<file path="config.mk">
export PLATFORM = ihp-sg13g2
export DESIGN_NAME = pixel_drain_uart_tx
export DESIGN_NICKNAME = d
export VERILOG_FILES = /design/src/rtl/pixtx_pkg.sv /design/src/rtl/uart_tx_core.sv /design/src/rtl/pixel_drain_uart_tx.sv
export SDC_FILE = /design/constraint.sdc
export NUM_CORES = 1
export LEC_CHECK = 0
export BUFFER_PORTS_ARGS = -buffer_cell sg13g2_buf_2
export CAP_MARGIN = 20
export CORE_ASPECT_RATIO = 0.75
export CORE_UTILIZATION = 45
export CTS_BUF_LIST = sg13g2_buf_2
export CTS_CLUSTER_SIZE = 4
export DETAILED_ROUTE_END_ITERATION = 7
export HOLD_SLACK_MARGIN = 0.06
export PLACE_DENSITY_LB_ADDON = 0.2
export SETUP_SLACK_MARGIN = 0.15
export SLEW_MARGIN = 30
export SYNTH_ARGS = -nofsm -noshare
export SYNTH_HDL_FRONTEND = slang
export SYNTH_SLANG_ARGS = --single-unit
</file>
<file path="constraint.sdc">
create_clock -name clk -period 3.6 [get_ports clk]
set_input_delay 0.54 -clock clk [delete_from_list [all_inputs] [get_ports clk]]
set_output_delay 0.54 -clock clk [all_outputs]
set_load 0.01 [all_outputs]
</file>
<file path="src/rtl/pixtx_pkg.sv">
// pixtx_pkg: shared types and constants for the pixel-drain UART transmitter.
//   pixtx_state_e  : FSM states for the fetch controller and the serializer
//   TX_IDLE_LVL / START_LVL / DATA_BITS : UART 8N1 line constants
//   clks_per_bit() : clock cycles per UART bit (integer division)
package pixtx_pkg;

  typedef enum logic [2:0] {
    IDLE,
    FETCH,
    LOAD,
    START,
    DATA,
    PARITY,
    STOP
  } pixtx_state_e;

  localparam logic        TX_IDLE_LVL = 1'b1;
  localparam logic        START_LVL   = 1'b0;
  localparam int unsigned DATA_BITS   = 8;

  function automatic int unsigned clks_per_bit(input int unsigned clk_hz,
                                               input int unsigned baud);
    return clk_hz / baud;
  endfunction

endpackage

</file>
<file path="src/rtl/uart_tx_core.sv">
// uart_tx_core: UART serializer (start, 8 data bits LSB first, optional even
// parity, stop). Optional feature macro: PIXTX_PARITY_EN.
// Ports:
//   clk, rstn     : clock, async active-low reset
//   i_load        : accept i_byte (honoured only while idle)
//   i_byte        : byte to serialize
//   o_tx          : serial line (registered), idles high
//   o_busy        : high while a frame is on the line
//   o_done        : one-cycle pulse on the last cycle of the stop bit
module uart_tx_core
  import pixtx_pkg::*;
#(
  parameter int unsigned CLKS_PER_BIT = 434
) (
  input  logic       clk,
  input  logic       rstn,
  input  logic       i_load,
  input  logic [7:0] i_byte,
  output logic       o_tx,
  output logic       o_busy,
  output logic       o_done
);

  localparam int unsigned BW = (CLKS_PER_BIT > 1) ? $clog2(CLKS_PER_BIT) : 1;
  localparam logic [BW-1:0] BAUD_LAST = BW'(CLKS_PER_BIT - 1);

  pixtx_state_e  r_state, w_state_nxt;
  logic [BW-1:0] r_baud, w_baud_nxt;
  logic [2:0]    r_bit, w_bit_nxt;
  logic [7:0]    r_shift, w_shift_nxt;
  logic          r_tx, w_tx_nxt;
  logic          w_bit_end;
`ifdef PIXTX_PARITY_EN
  logic          r_par, w_par_nxt;
`endif

  assign w_bit_end = (r_baud == BAUD_LAST);

  always_ff @(posedge clk or negedge rstn) begin
    if (!rstn) begin
      r_state <= IDLE;
      r_baud  <= '0;
      r_bit   <= '0;
      r_shift <= '0;
      r_tx    <= TX_IDLE_LVL;
`ifdef PIXTX_PARITY_EN
      r_par   <= 1'b0;
`endif
    end else begin
      r_state <= w_state_nxt;
      r_baud  <= w_baud_nxt;
      r_bit   <= w_bit_nxt;
      r_shift <= w_shift_nxt;
      r_tx    <= w_tx_nxt;
`ifdef PIXTX_PARITY_EN
      r_par   <= w_par_nxt;
`endif
    end
  end

  // tx is registered, so each transition loads the level of the bit that
  // follows; r_shift[0] is always the data bit currently on the line.
  always_comb begin
    w_state_nxt = r_state;
    w_baud_nxt  = r_baud;
    w_bit_nxt   = r_bit;
    w_shift_nxt = r_shift;
    w_tx_nxt    = r_tx;
`ifdef PIXTX_PARITY_EN
    w_par_nxt   = r_par;
`endif
    case (r_state)
      IDLE: begin
        if (i_load) begin
          w_state_nxt = START;
          w_baud_nxt  = '0;
          w_shift_nxt = i_byte;
          w_tx_nxt    = START_LVL;
`ifdef PIXTX_PARITY_EN
          w_par_nxt   = ^i_byte;
`endif
        end
      end
      START: begin
        if (w_bit_end) begin
          w_state_nxt = DATA;
          w_baud_nxt  = '0;
          w_bit_nxt   = '0;
          w_tx_nxt    = r_shift[0];
        end else begin
          w_baud_nxt  = r_baud + 1'b1;
        end
      end
      DATA: begin
        if (w_bit_end) begin
          w_baud_nxt = '0;
          if (r_bit == 3'(DATA_BITS - 1)) begin
`ifdef PIXTX_PARITY_EN
            w_state_nxt = PARITY;
            w_tx_nxt    = r_par;
`else
            w_state_nxt = STOP;
            w_tx_nxt    = TX_IDLE_LVL;
`endif
          end else begin
            w_bit_nxt   = r_bit + 1'b1;
            w_shift_nxt = r_shift >> 1;
            w_tx_nxt    = r_shift[1];
          end
        end else begin
          w_baud_nxt = r_baud + 1'b1;
        end
      end
      PARITY: begin
        if (w_bit_end) begin
          w_state_nxt = STOP;
          w_baud_nxt  = '0;
          w_tx_nxt    = TX_IDLE_LVL;
        end else begin
          w_baud_nxt  = r_baud + 1'b1;
        end
      end
      STOP: begin
        if (w_bit_end) begin
          w_state_nxt = IDLE;
          w_baud_nxt  = '0;
        end else begin
          w_baud_nxt  = r_baud + 1'b1;
        end
      end
      default: begin
        w_state_nxt = IDLE;
        w_tx_nxt    = TX_IDLE_LVL;
      end
    endcase
  end

  assign o_tx   = r_tx;
  assign o_busy = (r_state != IDLE);
  assign o_done = (r_state == STOP) && w_bit_end;

endmodule

</file>
<file path="src/rtl/pixel_drain_uart_tx.sv">
// pixel_drain_uart_tx: drains pixels from the output FIFO and sends them to
// the host over UART; counts sent pixels and flags frame completion.
// Optional feature macro: PIXTX_PARITY_EN (even parity bit, 11-bit frame).
// Ports:
//   clk, rstn     : clock, async active-low reset
//   enable        : allow fetching new bytes (byte in flight always completes)
//   frame_clr     : clear px_sent/frame_done, honoured only when idle
//   fifo_rd_data  : FIFO data, valid the cycle after fifo_rd_en
//   fifo_empty    : FIFO empty flag
//   fifo_rd_en    : one-cycle registered FIFO read strobe
//   tx            : UART line, idles high
//   tx_busy       : high whenever not idle
//   px_sent       : bytes fully transmitted (saturating)
//   frame_done    : sticky, set when px_sent reaches FRAME_PIX
module pixel_drain_uart_tx
  import pixtx_pkg::*;
#(
  parameter int unsigned CLK_HZ    = 50_000_000,
  parameter int unsigned BAUD      = 115_200,
  parameter logic [31:0] FRAME_PIX = 32'd614_400
) (
  input  logic        clk,
  input  logic        rstn,
  input  logic        enable,
  input  logic        frame_clr,
  input  logic [7:0]  fifo_rd_data,
  input  logic        fifo_empty,
  output logic        fifo_rd_en,
  output logic        tx,
  output logic        tx_busy,
  output logic [31:0] px_sent,
  output logic        frame_done
);

  localparam int unsigned CPB = clks_per_bit(CLK_HZ, BAUD);

  if (CPB < 4) begin : g_bad_baud
    $error("pixel_drain_uart_tx: CLK_HZ/BAUD must be at least 4");
  end

  pixtx_state_e r_state, w_state_nxt;
  logic         r_rd_en;
  logic [31:0]  r_px_sent;
  logic         r_frame_done;
  logic         w_core_busy, w_core_done, w_load;
  logic         w_idle, w_clr, w_start;

  // This FSM only walks IDLE -> FETCH -> LOAD; START..STOP live in the
  // serializer, so "IDLE" for the whole block means both are idle.
  assign w_idle  = (r_state == IDLE) && !w_core_busy;
  assign w_clr   = w_idle && frame_clr;
  assign w_start = w_idle && enable && !fifo_empty && !r_frame_done;
  assign w_load  = (r_state == LOAD);

  always_comb begin
    w_state_nxt = r_state;
    case (r_state)
      IDLE:    if (w_start && !w_clr) w_state_nxt = FETCH;
      FETCH:   w_state_nxt = LOAD;
      LOAD:    w_state_nxt = IDLE;
      default: w_state_nxt = IDLE;
    endcase
  end

  always_ff @(posedge clk or negedge rstn) begin
    if (!rstn) begin
      r_state      <= IDLE;
      r_rd_en      <= 1'b0;
      r_px_sent    <= '0;
      r_frame_done <= 1'b0;
    end else begin
      r_state <= w_state_nxt;
      r_rd_en <= (r_state == IDLE) && (w_state_nxt == FETCH);
      if (w_clr) begin
        r_px_sent    <= '0;
        r_frame_done <= 1'b0;
      end else if (w_core_done) begin
        if (r_px_sent != '1) r_px_sent <= r_px_sent + 32'd1;
        if ((r_px_sent + 32'd1) == FRAME_PIX) r_frame_done <= 1'b1;
      end
    end
  end

  uart_tx_core #(
    .CLKS_PER_BIT(CPB)
  ) u_core (
    .clk    (clk),
    .rstn   (rstn),
    .i_load (w_load),
    .i_byte (fifo_rd_data),
    .o_tx   (tx),
    .o_busy (w_core_busy),
    .o_done (w_core_done)
  );

  assign fifo_rd_en = r_rd_en;
  assign tx_busy    = !w_idle;
  assign px_sent    = r_px_sent;
  assign frame_done = r_frame_done;

endmodule

</file>
* Word-level counts from Yosys, hierarchy flattened
Index checks and enable logic that the tools add are counted.
** Word-level totals
- Bits in registers :: 61
- Latch bits :: 0
- Memory bits (writable) :: 0
- Bits in read-only memories :: 0
- Word-level logic and storage cells :: 92
- Memories kept :: 0
** Cells by class
- Add/subtract/negate cells :: 3
- Multiply operators :: 0
- Divide/modulo/power cells :: 0
- Magnitude comparators :: 0
- Equality and inequality tests :: 18
- Shift operators :: 0
- Multiplexer cells :: 31
- Bitwise operators :: 1
- Reduce and logical (&&, ||, !) cells :: 30
** Operator list (number)
- 32-bit two-way mux :: 3
- 32-bit by 1-bit adder with 32-bit output, second input constant :: 1
- 32-bit by 20-bit == test with 1-bit output, second input constant :: 1
- 32-bit inequality test, second input constant :: 1
- 3-bit two-way mux :: 9
- 8-bit two-way mux :: 3
- 9-bit two-way mux :: 2
- 9-bit case mux with 2 select lines :: 1
- 8-bit case mux with 2 select lines :: 1
- 3-bit case mux with 5 select lines :: 1
- 3-bit == test, second input constant :: 4
- 2-bit by 1-bit inequality test with 1-bit output, second input constant :: 6
- 3-bit case mux with 2 select lines :: 2
- 2-bit nonzero test :: 6
- 9-bit by 1-bit adder with 9-bit output, second input constant :: 1
- 9-bit == test, second input constant :: 1
- 1-bit logical AND :: 8
- 1-bit two-way mux :: 8
- 4-bit AND reduction :: 2
- 3-bit by 1-bit == test with 1-bit output, second input constant :: 2
- 3-bit by 2-bit == test with 1-bit output, second input constant :: 2
- 3-bit logical NOT :: 2
- 2-bit AND reduction :: 3
- 6-bit AND reduction :: 1
- other kinds (8) :: 12

* Logic depth before layout (Yosys ltp)
Gate-level depths: netlist of run 1.
- Depth in word-level cells :: 11
- Gate-level depth with buffers :: 9
- Mapped depth without buffers :: 6

* By module
Synthesis of run 1 repeated with hierarchy kept, for this count alone.
** Second synthesis, totals
- Cell total of the unflattened synthesis :: 364
- Area total of the unflattened synthesis :: 5992.9 um2
** By module, submodules not included
- pixel_drain_uart_tx :: instances 1, cells each 220, area each 3596.1 um2, seq. area each 1714.6 um2
- uart_tx_core :: instances 1, cells each 144, area each 2396.7 um2, seq. area each 1175.7 um2

* Worst setup path before layout of run 1
OpenSTA, ideal clock, no wires.
- Path type :: register to register
- Start :: register r_px_sent[9], in the netlist px_sent[9]
- End :: register r_px_sent[28], in the netlist px_sent[28]
- Data arrival time :: 1.331 ns
- Required time :: 3.474 ns
- Slack :: 2.142 ns
- Cell stages (with the launch flop) :: 8
- Period minus slack after synthesis :: 1.458 ns
- Cell sequence :: dfrbpq_1 nand4_1 nor4_2 buf_8 and4_2 nand3_1 or3_1 a21oi_1
** Between the ends
- Word-level cells in the longest chain between the ends :: 4
** Ends and longest elaborated chain
- from (decl) :: line pixel_drain_uart_tx.sv:43 : logic [31:0] r_px_sent;
- from (signal assigned) :: line pixel_drain_uart_tx.sv:78 : if (r_px_sent != '1) r_px_sent <= r_px_sent + 32'd1;
- 32-bit by 1-bit adder with 32-bit output :: line pixel_drain_uart_tx.sv:78
- 32-bit two-way mux :: line pixel_drain_uart_tx.sv:78
- 32-bit two-way mux :: line pixel_drain_uart_tx.sv:77 : end else if (w_core_done) begin
- 32-bit two-way mux :: line pixel_drain_uart_tx.sv:74 : if (w_clr) begin
Parallel ways exist; a longest one is shown, timed or not. The select of a mux whose other input is x is not followed.
A chain may end at the register's enable or synchronous reset.

* Worst setup path in the final report of run 1
- Start :: register r_px_sent[8], in the netlist px_sent[8]
- End :: register r_px_sent[28], in the netlist px_sent[28]
Same word-level chain as after synthesis.

==> results of run 1 <==
-- routing by layer --
metal / wire length (µm) / share of wire
Metal2: 5490 / 0.49
Metal3: 5650 / 0.50
Metal4: 138 / 0.012
Metal5: 0 / 0
-- synth_stat cells, drive strengths merged --
library cell,count,area (µm²)
dfrbpq,59,2890
nand4,24,261
nor2,40,294
or2,4,36.3
buf,16,140
o21ai,32,290
and4,8,118
or4,1,14.5
nand2,24,174
a21oi,14,127
and2,15,136
xnor2,3,43.5
nor2b,6,54.4
inv,10,54.4
nor3,5,45.4
and3,3,38.1
mux2,18,327
nand2b,13,118
or3,4,50.8
a21o,6,76.2
nand3b,3,38.1
nand3,26,236
nor4,11,152
xor2,25,363
-- worst min-delay path by stage --
stage	start	endpoint	depth (start not counted)
after floorplan	r_state[1]	r_state[1]	1
after global routing	r_state[1]	r_state[1]	1
after CTS	r_state[1]	r_state[1]	1
after detailed placement	r_state[1]	r_state[1]	1
after global placement	r_state[1]	r_state[1]	1
final	r_state[1]	r_state[1]	1
-- critical path, delay by kind of cell (launching register included) --
family | cells | cell delay [ns]
and+or+nand+nor | 5 | 1.15
DFF | 1 | 0.24
buffers and inverters | 1 | 0.21
AOI/OAI and AO/OA | 1 | 0.09
-- flip-flops by register name (all words and copies together), names as in the netlist --
signal          flops
frame_done          1
u_core.r_shift      8
r_state             1
px_sent            32
u_core.r_state      3
u_core.o_tx         1
fifo_rd_en          1
u_core.r_baud       9
u_core.r_bit        3
-- power breakdown --
group	total, µW	switching, µW	internal, µW
clock	254	158	95.6
combinational	92.0	47.5	44.5
sequential	968	23.2	945
-- through the flow --
stage | setup WS [ns] | utilization | area (µm²)
2_1_floorplan | 2.14 | - | 6080
3_3_place_gp | 1.83 | 0.499 | 6560
3_5_place_dp | 1.82 | 0.499 | 6560
4_1_cts | 1.78 | 0.512 | 6740
5_1_grt | 1.59 | 0.512 | 6740
6_report | 1.79 | 0.512 | 6740
-- layout by cell type (no fill, tap or decap), drive strengths merged --
cell	n
a21o	6
a21oi	14
and2	15
and3	3
and4	8
buf	91
dfrbpq	59
inv	15
mux2	18
nand2	24
nand2b	13
nand3	26
nand3b	3
nand4	24
nor2	40
nor2b	6
nor3	5
nor4	11
o21ai	32
or2	4
or3	4
or4	1
xnor2	3
xor2	25
-- cells by family after synthesis --
kind of cell	after synthesis	synth area share
buffers and inverters	26	0.0319
muxes	18	0.0537
xor gates and xnor gates	28	0.0669
AOI/OAI and AO/OA	52	0.0812
and+or+nand+nor	187	0.291
DFF	59	0.476
-- cell type report --
type	instances	area, µm²
repair buffers	74	624
flip-flops and latches	59	2890
inverters	10	54.4
multi-input cells	285	2990
clock buffers	17	154
clock inverters	5	27.2
fillers	782	6420
==> results.md, run 1 <==
* Layout Area Growth over Synthesis at 11.0%
* CP Launch Point: px_sent[8]
* Core Area at 13200 µm²
* Reg2Reg Setup Slack at 1.79 ns
* Syn Nets at 383
* CP peak stage delay at 0.31 ns
* Routability cong. at 0.500
* Worst-path clk slew at 0.06 ns
* Num Clock Sinks at 59
* Metal3 GRT Util at 0.127
* Die W at 169 µm
* WL final at 11300 µm
* Fin. max-slew vios at 0
* Clock buffer depth at 2
* Layout cell share with drive strength beyond 1 at 0.156
* Failing checks: fanout limit
* Cell at the root of the clock tree: buf_2
* Period utilization at 0.503
* Num CTS Buffers at 17
* Fmax at 552 MHz
* Worst Path Arrival at 2.00 ns
* CTS tree: built
* CTS H-Tree Depth at 4
* Final setup viols at 0
* DR iter-0 viols at 153
* Power Dens Cells at 195 nW/µm²
* Relative slew slack at 0.810
* Lkg Pwr at 0.425 µW
* Wirelength per Cell at 25.1 µm
* Crit-path max FO at 6
* Tightest Pin Transition at 0.476 ns
* RSZ-0062 raised after global routing: no
* Post-synth cell types at 29
* Clock Latency Late Sink at 0.32 ns
* Height of the die at 136 µm
* DR vias at 2847
* Setup TNS at 0 ns
* R2r endpoint: px_sent[28]
* Tapcell Cnt at 0
* CTS-repair resized insts at 0
* Slowest cell on crit path: nor4_2
* Placed cells at 428
* Crit path kind: register to register
* Clock Skews at 0.0164 ns
* Hold Vio Cnt, Final at 0
* Post-route antenna net violation count at 0
* Max-Cap Viols at 0
* Data required, critical path at 3.79 ns
* Post-CTS Hold Buffers at 0
* Hold_ws at 0.269 ns
* Layout net count at 460
* Worst R2R Path Depth at 7
* Post-synthesis sequential area ratio at 0.476
* Hold WC Path Type: register to register
* Status: complete, but fails checks
* Largest net degree at the start of global routing at 17
* Via-to-Cell Ratio at 6.33
* Total GRT Usage at 0.0715
* YS warnings at 1
* Metal2 Track Usage GR at 0.163
* Starting density of the core at 0.462
* Period minus WS final at 1.81 ns
* DP HPWL at 8530 µm
* Full die area at 23000 µm²
* Worst path cell trace: nand4_1 -> nor4_2 -> buf_1 -> and4_2 -> nand3_1 -> or3_1 -> a21oi_1
* DR pass1 iterations at 4
* First-pass GRT wire length at 18800 µm
* I/O pin cnt at 49
* Cell count after synthesis at 370
* Most Crowded Layer GR: Metal2
* Pins over their fanout limit at 1
* Yosys reg bits at 59
* DRC Markers at 0
* FF-to-FF Start: px_sent[8]
* Non-filler cells, final at 450
* Setup crit start kind: register
* Number of diodes at 0
* Initial antenna violation count at 0
* Power Total at 1310 µW
* Mapped Area at 6080 µm²
* Critical Path Sink: px_sent[28]
* FP Rows at 26
* Total setup buffers inserted after CTS at 0
* Maximum vdd drop at 0.00226 V
* Crit end category: register
* Number of global-route vias before repair at 3100
* Total congestion overflow at 0
* Syn Area/Cell at 16.4 µm²
* Metal4 Use GR at 0
* I/O Buffers at 48
(Power assumes the default switching activity.)
==> inputs of run 2 (changes only) <==
--- a/config.mk
+++ b/config.mk
@@ -5,6 +5,7 @@
 export SDC_FILE = /design/constraint.sdc
 export NUM_CORES = 1
 export LEC_CHECK = 0
+export ABC_AREA = 1
 export BUFFER_PORTS_ARGS = -buffer_cell sg13g2_buf_2
 export CAP_MARGIN = 20
 export CORE_ASPECT_RATIO = 0.75
==> constraint.sdc (replaced) <==
create_clock -name clk -period 1.9 [get_ports clk]
set_input_delay 0.285 -clock clk [delete_from_list [all_inputs] [get_ports clk]]
set_output_delay 0.285 -clock clk [all_outputs]
set_load 0.01 [all_outputs]
==> results.md, run 2 <==
* Fmax at 419 MHz (-24%)
* Layout cell share with drive strength beyond 1 at 0.205 (+0.0497)
* CTS H-Tree Depth at 4 (unchanged)
* Clock Latency Late Sink at 0.33 ns (about the same)
* Worst-path clk slew at 0.06 ns (about the same)
* Status: complete, but fails checks
* Hold Path End: u_core.r_shift[7]
* Tapcell Cnt at 0 (unchanged)
* WL final at 12600 µm (+12%)
* Total GRT Usage at 0.0779 (+0.00637)
* Commonest cells after routing, fill and taps aside: 98 x buf_1, 79 x buf_2, 73 x inv_1, 57 x dfrbpq_1, 51 x nand2_1
* Area share of the largest cell type after synthesis at 0.485 (+0.00972)
* Switching share of total power at 0.262 (+0.0877)
* Setup crit start kind: register
* RSZ-0062 raised after global routing: yes
* Final setup viols at 33 (+33)
* Initial antenna violation count at 0 (unchanged)
* Crit-path max FO at 2 (-4)
* Layout Area Growth over Synthesis at 29.8%
* FF-to-FF Start: px_sent[0]
* CTS tree: built
* Sequential share of power at 0.585 (-0.152)
* Number of diodes at 0 (unchanged)
* Setup ws final at -0.487 ns (-2.28 ns)
* Routability cong. at 0.471 (-5.9%)
* Clock buffer depth at 2 (unchanged)
* Lkg Pwr at 0.331 µW (-22%)
* Cell count after synthesis at 423 (+14%)
* Die W at 168 µm (-0.80%)
* First-pass GRT wire length at 20200 µm (+7.6%)
* Hold WC Path Type: input port to register
* Yosys reg bits at 59 (unchanged)
* Post-synthesis sequential area ratio at 0.485 (+0.00972)
* FP Rows at 25 (-3.8%)
* Failing checks: fanout limit, setup timing
* Num Clock Sinks at 59 (unchanged)
* Wirelength per Cell at 20.7 µm (-18%)
* Hold Startpoint: fifo_rd_data[7]
* Power Dens Cells at 438 nW/µm² (+120%)
* Area leader, netlist: dfrbpq_1
* Fill cells at 716 (-8.4%)
* Clock Skews at 0.0173 ns (+0.000827 ns)
* Maximum vdd drop at 0.00463 V (+100%)
* Fin. max-slew vios at 0 (unchanged)
* Power Total at 3390 µW (+160%)
* Reg2Reg Setup Slack at -0.49 ns (-2.28 ns)
* Syn Area/Cell at 14.1 µm² (-14%)
* Post-synth cell types at 26 (-10%)
* Max-Cap Viols at 0 (unchanged)
* Post-route cell area at 7730 µm² (+15%)
* Most common cell on crit path: buf_1
* Largest register FFs at 32 (unchanged)
* R2r endpoint: px_sent[16]
* Num CTS Buffers at 17 (unchanged)
* Mapped Area at 5960 µm² (-2.0%)
* Non-filler cells, final at 609 (+35%)
* Clock power share at 0.178 (-0.015)
* Period minus WS final at 2.39 ns (+0.575 ns)
* I/O Buffers at 48 (unchanged)
* Worst R2R Path Depth at 27 (+20)
* Height of the die at 135 µm (-0.74%)
* Final core area utilization at 0.618 (+0.105)
* I/O pin cnt at 49 (unchanged)
* DR iter-0 viols at 195 (+27%)
* Core Area at 12500 µm² (-4.9%)
* Number of global-route vias before repair at 3374 (+8.8%)
* Via-to-Cell Ratio at 5.36 (-15%)
* Most instantiated library cell after synthesis: inv_1
* Worst Setup Slack post-DPL at -0.223 ns (-2.04 ns)
* Period utilization at 1.26 (+0.753)
* Relative slew slack at 0.895 (+0.0853)
* Internal power at 2500 µW (+130%)
* Syn Nets at 436 (+14%)
* Full die area at 22600 µm² (-1.5%)
* Comb pwr share at 0.238 (+0.168)
* DR vias at 3264 (+15%)
* CP peak stage delay at 0.21 ns (-0.10 ns)
* Largest net degree at the start of global routing at 17 (unchanged)
* Crit path kind: register to register
* Crit end category: register
* Pins over their fanout limit at 1 (unchanged)
* Commonest non-fill, non-tap cell in the layout: buf_1
* DRC Markers at 0 (unchanged)
* Worst Path Arrival at 2.60 ns (+0.60 ns)
* Slowest cell on crit path: nand4_1
* Synth Flop Type: dfrbpq_1
* Synth area leaders: dfrbpq_1 49%, o21ai_1 7.6%, nand2_1 7.4%
* DP HPWL at 9120 µm (+6.9%)
* Switching power at 886 µW (+290%)
* Cell at the root of the clock tree: buf_2
* Tightest Pin Transition at 0.263 ns (-0.214 ns)
* Post-route antenna net violation count at 0 (unchanged)
* Hold Vio Cnt, Final at 0 (unchanged)
* Placed Area at 6970 µm² (+6.2%)
* Total congestion overflow at 0 (unchanged)
* Data required, critical path at 2.11 ns (-1.68 ns)
* Starting density of the core at 0.476 (+0.0140)
* Placed cells at 549 (+28%)
* Hold Path Depth at 3 (+2)
* Layout net count at 609 (+32%)
* DR pass1 iterations at 4 (unchanged)
* Most frequent cells after synthesis: 69 x inv_1, 61 x nand2_1, 59 x dfrbpq_1, 50 x o21ai_1, 38 x nor2_1
* YS warnings at 1 (unchanged)
-- run 2: worst max path at each step --
stage,startpoint,to,slack [ns],cells after the start
2_1_floorplan,px_sent[0],px_sent[30],-0.41,19
3_3_place_gp,px_sent[6],px_sent[13],-0.16,18
3_5_place_dp,px_sent[6],px_sent[12],-0.22,18
4_1_cts,px_sent[1],px_sent[7],-0.22,19
5_1_grt,px_sent[1],px_sent[16],-0.65,27
6_report,px_sent[0],px_sent[16],-0.49,27
-- run 2: timing repair --
action | CTS | global route
endpoints found under the hold margin | 0 | 1
gates resized for setup | 22 | 20
endpoints found under the setup margin | 33 | 33
pin swaps | 9 | 7
setup buffers | 18 | 9
hold buffers | 0 | 1
-- run 2: cell type report --
cell class / instances / area (µm²) / area share
multi-input cells: 285 / 2670 / 0.345
flip-flops and latches: 59 / 2890 / 0.374
clock buffers: 27 / 245 / 0.0317
inverters: 70 / 399 / 0.0516
clock inverters: 5 / 27.2 / 0.00352
repair buffers: 163 / 1500 / 0.194
-- run 2: power groups by stage --
stage                     logic, µW  clock network [µW]  registers (µW)
final                           806                 602            1980
after CTS                       750                 610            1980
after floorplan                 500                   0            2000
after detailed placement        737                   0            2010
after global placement          720                   0            2010
after global routing            901                 676            1990
-- run 2: metrics by stage --
step                      hold slack [ns]  TNS (ns)
final                               0.124    -10.43
after global routing               0.0731    -17.67
after CTS                          0.0699     -6.68
after detailed placement            0.264     -6.61
after global placement              0.258     -4.19
after floorplan                     0.245    -12.29
-- run 2: kinds of logic after synthesis --
kind of cell	share of synthesized area
DFF	0.485
AOI/OAI and AO/OA	0.118
and+or+nand+nor	0.271
buffers and inverters	0.0819
xor gates and xnor gates	0.0439
-- run 2: worst max-delay path, delay by kind of cell (launching register included) --
kind,cells,cell delay [ns]
flip-flops,1,0.20
buffers and inverters,20,1.39
AND/OR/NAND/NOR,6,0.67
AO/OA/AOI/OAI,1,0.04
-- run 2: per-layer routing --
layer   GRT usage  wire length (µm)  vias up
Metal1          -                 -     1778
Metal2      0.194              6680     1423
Metal3      0.126              5550       61
Metal4          0               346        2
Metal5          0                 3        -
==> inputs of run 3 (changes only) <==
==> constraint.sdc (replaced) <==
create_clock -name clk -period 2.47 [get_ports clk]
set_input_delay 0.3705 -clock clk [delete_from_list [all_inputs] [get_ports clk]]
set_output_delay 0.3705 -clock clk [all_outputs]
set_load 0.01 [all_outputs]
==> results.md, run 3 (same netlist as run 2, synthesis figures left out) <==
* DP HPWL at 8610 µm (-5.5%)
* Via-to-Cell Ratio at 5.58 (+4.1%)
* Multi-input gate area at 2640 µm² (-1.0%)
* Lkg Pwr at 0.347 µW (+4.8%)
* Setup TNS at -0.0540 ns (+10.37 ns)
* Hold Vio Cnt, Final at 0 (unchanged)
* DR iter-0 viols at 253 (+30%)
* I/O pin cnt at 49 (unchanged)
* Commonest cells after routing, fill and taps aside: 90 x buf_1, 83 x buf_2, 73 x inv_1, 54 x dfrbpq_1, 52 x nand2_1
* Full die area at 22600 µm² (unchanged)
* Metal2 Track Usage GR at 0.187 (-0.00748)
* Status: complete, but fails checks
* Clock Skews at 0.0151 ns (-0.00215 ns)
* Layout Area Growth over Synthesis at 25.7%
* Num CTS Buffers at 17 (unchanged)
* Worst Path Arrival at 2.71 ns (+0.11 ns)
* Cell at the root of the clock tree: buf_2
* Total congestion overflow at 0 (unchanged)
* Placed Area at 6540 µm² (-6.1%)
* Most Crowded Layer GR: Metal2
* CP peak stage delay at 0.21 ns (about the same)
* Clock buffer depth at 2 (unchanged)
* CTS H-Tree Depth at 4 (unchanged)
* Clock Latency Late Sink at 0.33 ns (about the same)
* Layout cell share with drive strength beyond 1 at 0.201 (-0.00425)
* Crit end category: register
* Setup ws final at -0.0284 ns (+0.459 ns)
* Number of global-route vias before repair at 3347 (-0.80%)
* Commonest non-fill, non-tap cell in the layout: buf_1
* Core Area at 12500 µm² (unchanged)
* Fin. max-slew vios at 0 (unchanged)
* Setup crit start kind: register
* Max-Cap Viols at 0 (unchanged)
* Metal3 GRT Util at 0.127 (+0.00122)
* Hold WC Path Type: input port to register
* Pins over their fanout limit at 1 (unchanged)
* Power Dens Cells at 348 nW/µm² (-21%)
* Placed cells at 497 (-9.5%)
* RSZ-0062 raised after global routing: yes
* Number of diodes at 0 (unchanged)
* Largest register FFs at 32 (unchanged)
* Tightest Pin Transition at 0.270 ns (+0.00737 ns)
* Crit path kind: register to register
* Routability cong. at 0.475 (+0.98%)
* Starting density of the core at 0.476 (unchanged)
* Largest net degree at the start of global routing at 17 (unchanged)
* Worst-path clk slew at 0.06 ns (about the same)
* CTS tree: built
* Post-CTS Hold Buffers at 0 (unchanged)
* Final setup viols at 2 (-94%)
* Maximum vdd drop at 0.00563 V (+22%)
* FP Rows at 25 (unchanged)
* Fill cells at 695 (-2.9%)
* Relative slew slack at 0.892 (-0.00294)
* Worst Setup Slack post-DPL at -0.123 ns (+0.0996 ns)
* Die W at 168 µm (unchanged)
* DR pass1 iterations at 4 (unchanged)
* Non-filler cells, final at 597 (-2.0%)
* DR vias at 3332 (+2.1%)
* Fmax at 400 MHz (-4.5%)
* Initial antenna violation count at 0 (unchanged)
* Tapcell Cnt at 0 (unchanged)
* Register Area at 2900 µm² (+0.19%)
* I/O Buffers at 48 (unchanged)
* Crit-path max FO at 2 (unchanged)
* Slowest cell on crit path: dfrbpq_2
* Num Clock Sinks at 59 (unchanged)
* Wirelength per Cell at 21.0 µm (+1.5%)
* Period minus WS final at 2.50 ns (+0.111 ns)
* Height of the die at 135 µm (unchanged)
* Total GRT Usage at 0.0777 (-0.000177)
* Post-route antenna net violation count at 0 (unchanged)
* Data required, critical path at 2.68 ns (+0.57 ns)
* Post-route cell area at 7490 µm² (-3.1%)
* Most common cell on crit path: buf_1
* Failing checks: fanout limit, setup timing
* DRC Markers at 0 (unchanged)
* Metal4 Use GR at 0.00499 (+0.00499)
* Period utilization at 1.01 (-0.245)
* Layout net count at 597 (-2.0%)
* WL final at 12500 µm (-0.50%)
* First-pass GRT wire length at 20000 µm (-1.3%)
## run 3: changes by cell type in the layout (fill, tap and decap cells not counted), moves of 3 or more
cell      delta
buf_1        -8
dfrbpq_1     -3
buf_2        +4
buf_8        -5
dfrbpq_2     +3
## run 3: final timing paths
| path | start | endpoint | slack (ns) | cells after the start |
|---|---|---|---|---|
| worst max-delay path | px_sent[0] | px_sent[16] | -0.03 | 30 |
| worst min-delay path | fifo_empty | fifo_rd_en | 0.17 | 2 |
| worst max register to register | px_sent[0] | px_sent[16] | -0.03 | 30 |
| worst min register to register | r_state[1] | r_state[1] | 0.28 | 1 |
| max in group asynchronous | rstn | px_sent[27] | 1.52 | 4 |
| min in group asynchronous | rstn | u_core.r_shift[5] | 0.24 | 1 |
## run 3: final cells by class
class | count | share of cell area
multi-input combinational | 285 | 0.352
sequential | 59 | 0.387
clock buffer | 27 | 0.0327
inverter | 70 | 0.0528
timing repair buffer | 151 | 0.171
clock inverter | 5 | 0.00363
## run 3: critical path: cells and delay by family, from the launching register on
family                 cells  cell delay (ns)
buffers and inverters     23             1.53
and+or+nand+nor            6             0.60
DFF                        1             0.21
AOI/OAI and AO/OA          1             0.05
## run 3: repair_timing
item	CTS	global route
setup buffers	60	8
pin swaps	15	14
gates cloned	0	0
resized for setup	23	16
endpoints found under the setup margin	31	33
## run 3: power breakdown
part / internal, µW / total [µW] / switching, µW
combinational: 238 / 616 / 378
clock: 216 / 463 / 247
sequential: 1480 / 1520 / 48.2
## run 3: per-stage QoR
step	hold slack (ns)	total power, µW	utilization
floorplan	0.245	1920	-
global placement	0.255	2070	0.523
detailed placement	0.261	2080	0.523
CTS	0.141	2600	0.589
global route	0.113	2750	0.598
finish	0.165	2600	0.598
## run 3: layer usage
layer / vias up / wire length (µm)
Metal3: 95 / 5610
Metal5: - / 13
Metal4: 2 / 532
Metal1: 1747 / -
Metal2: 1488 / 6370
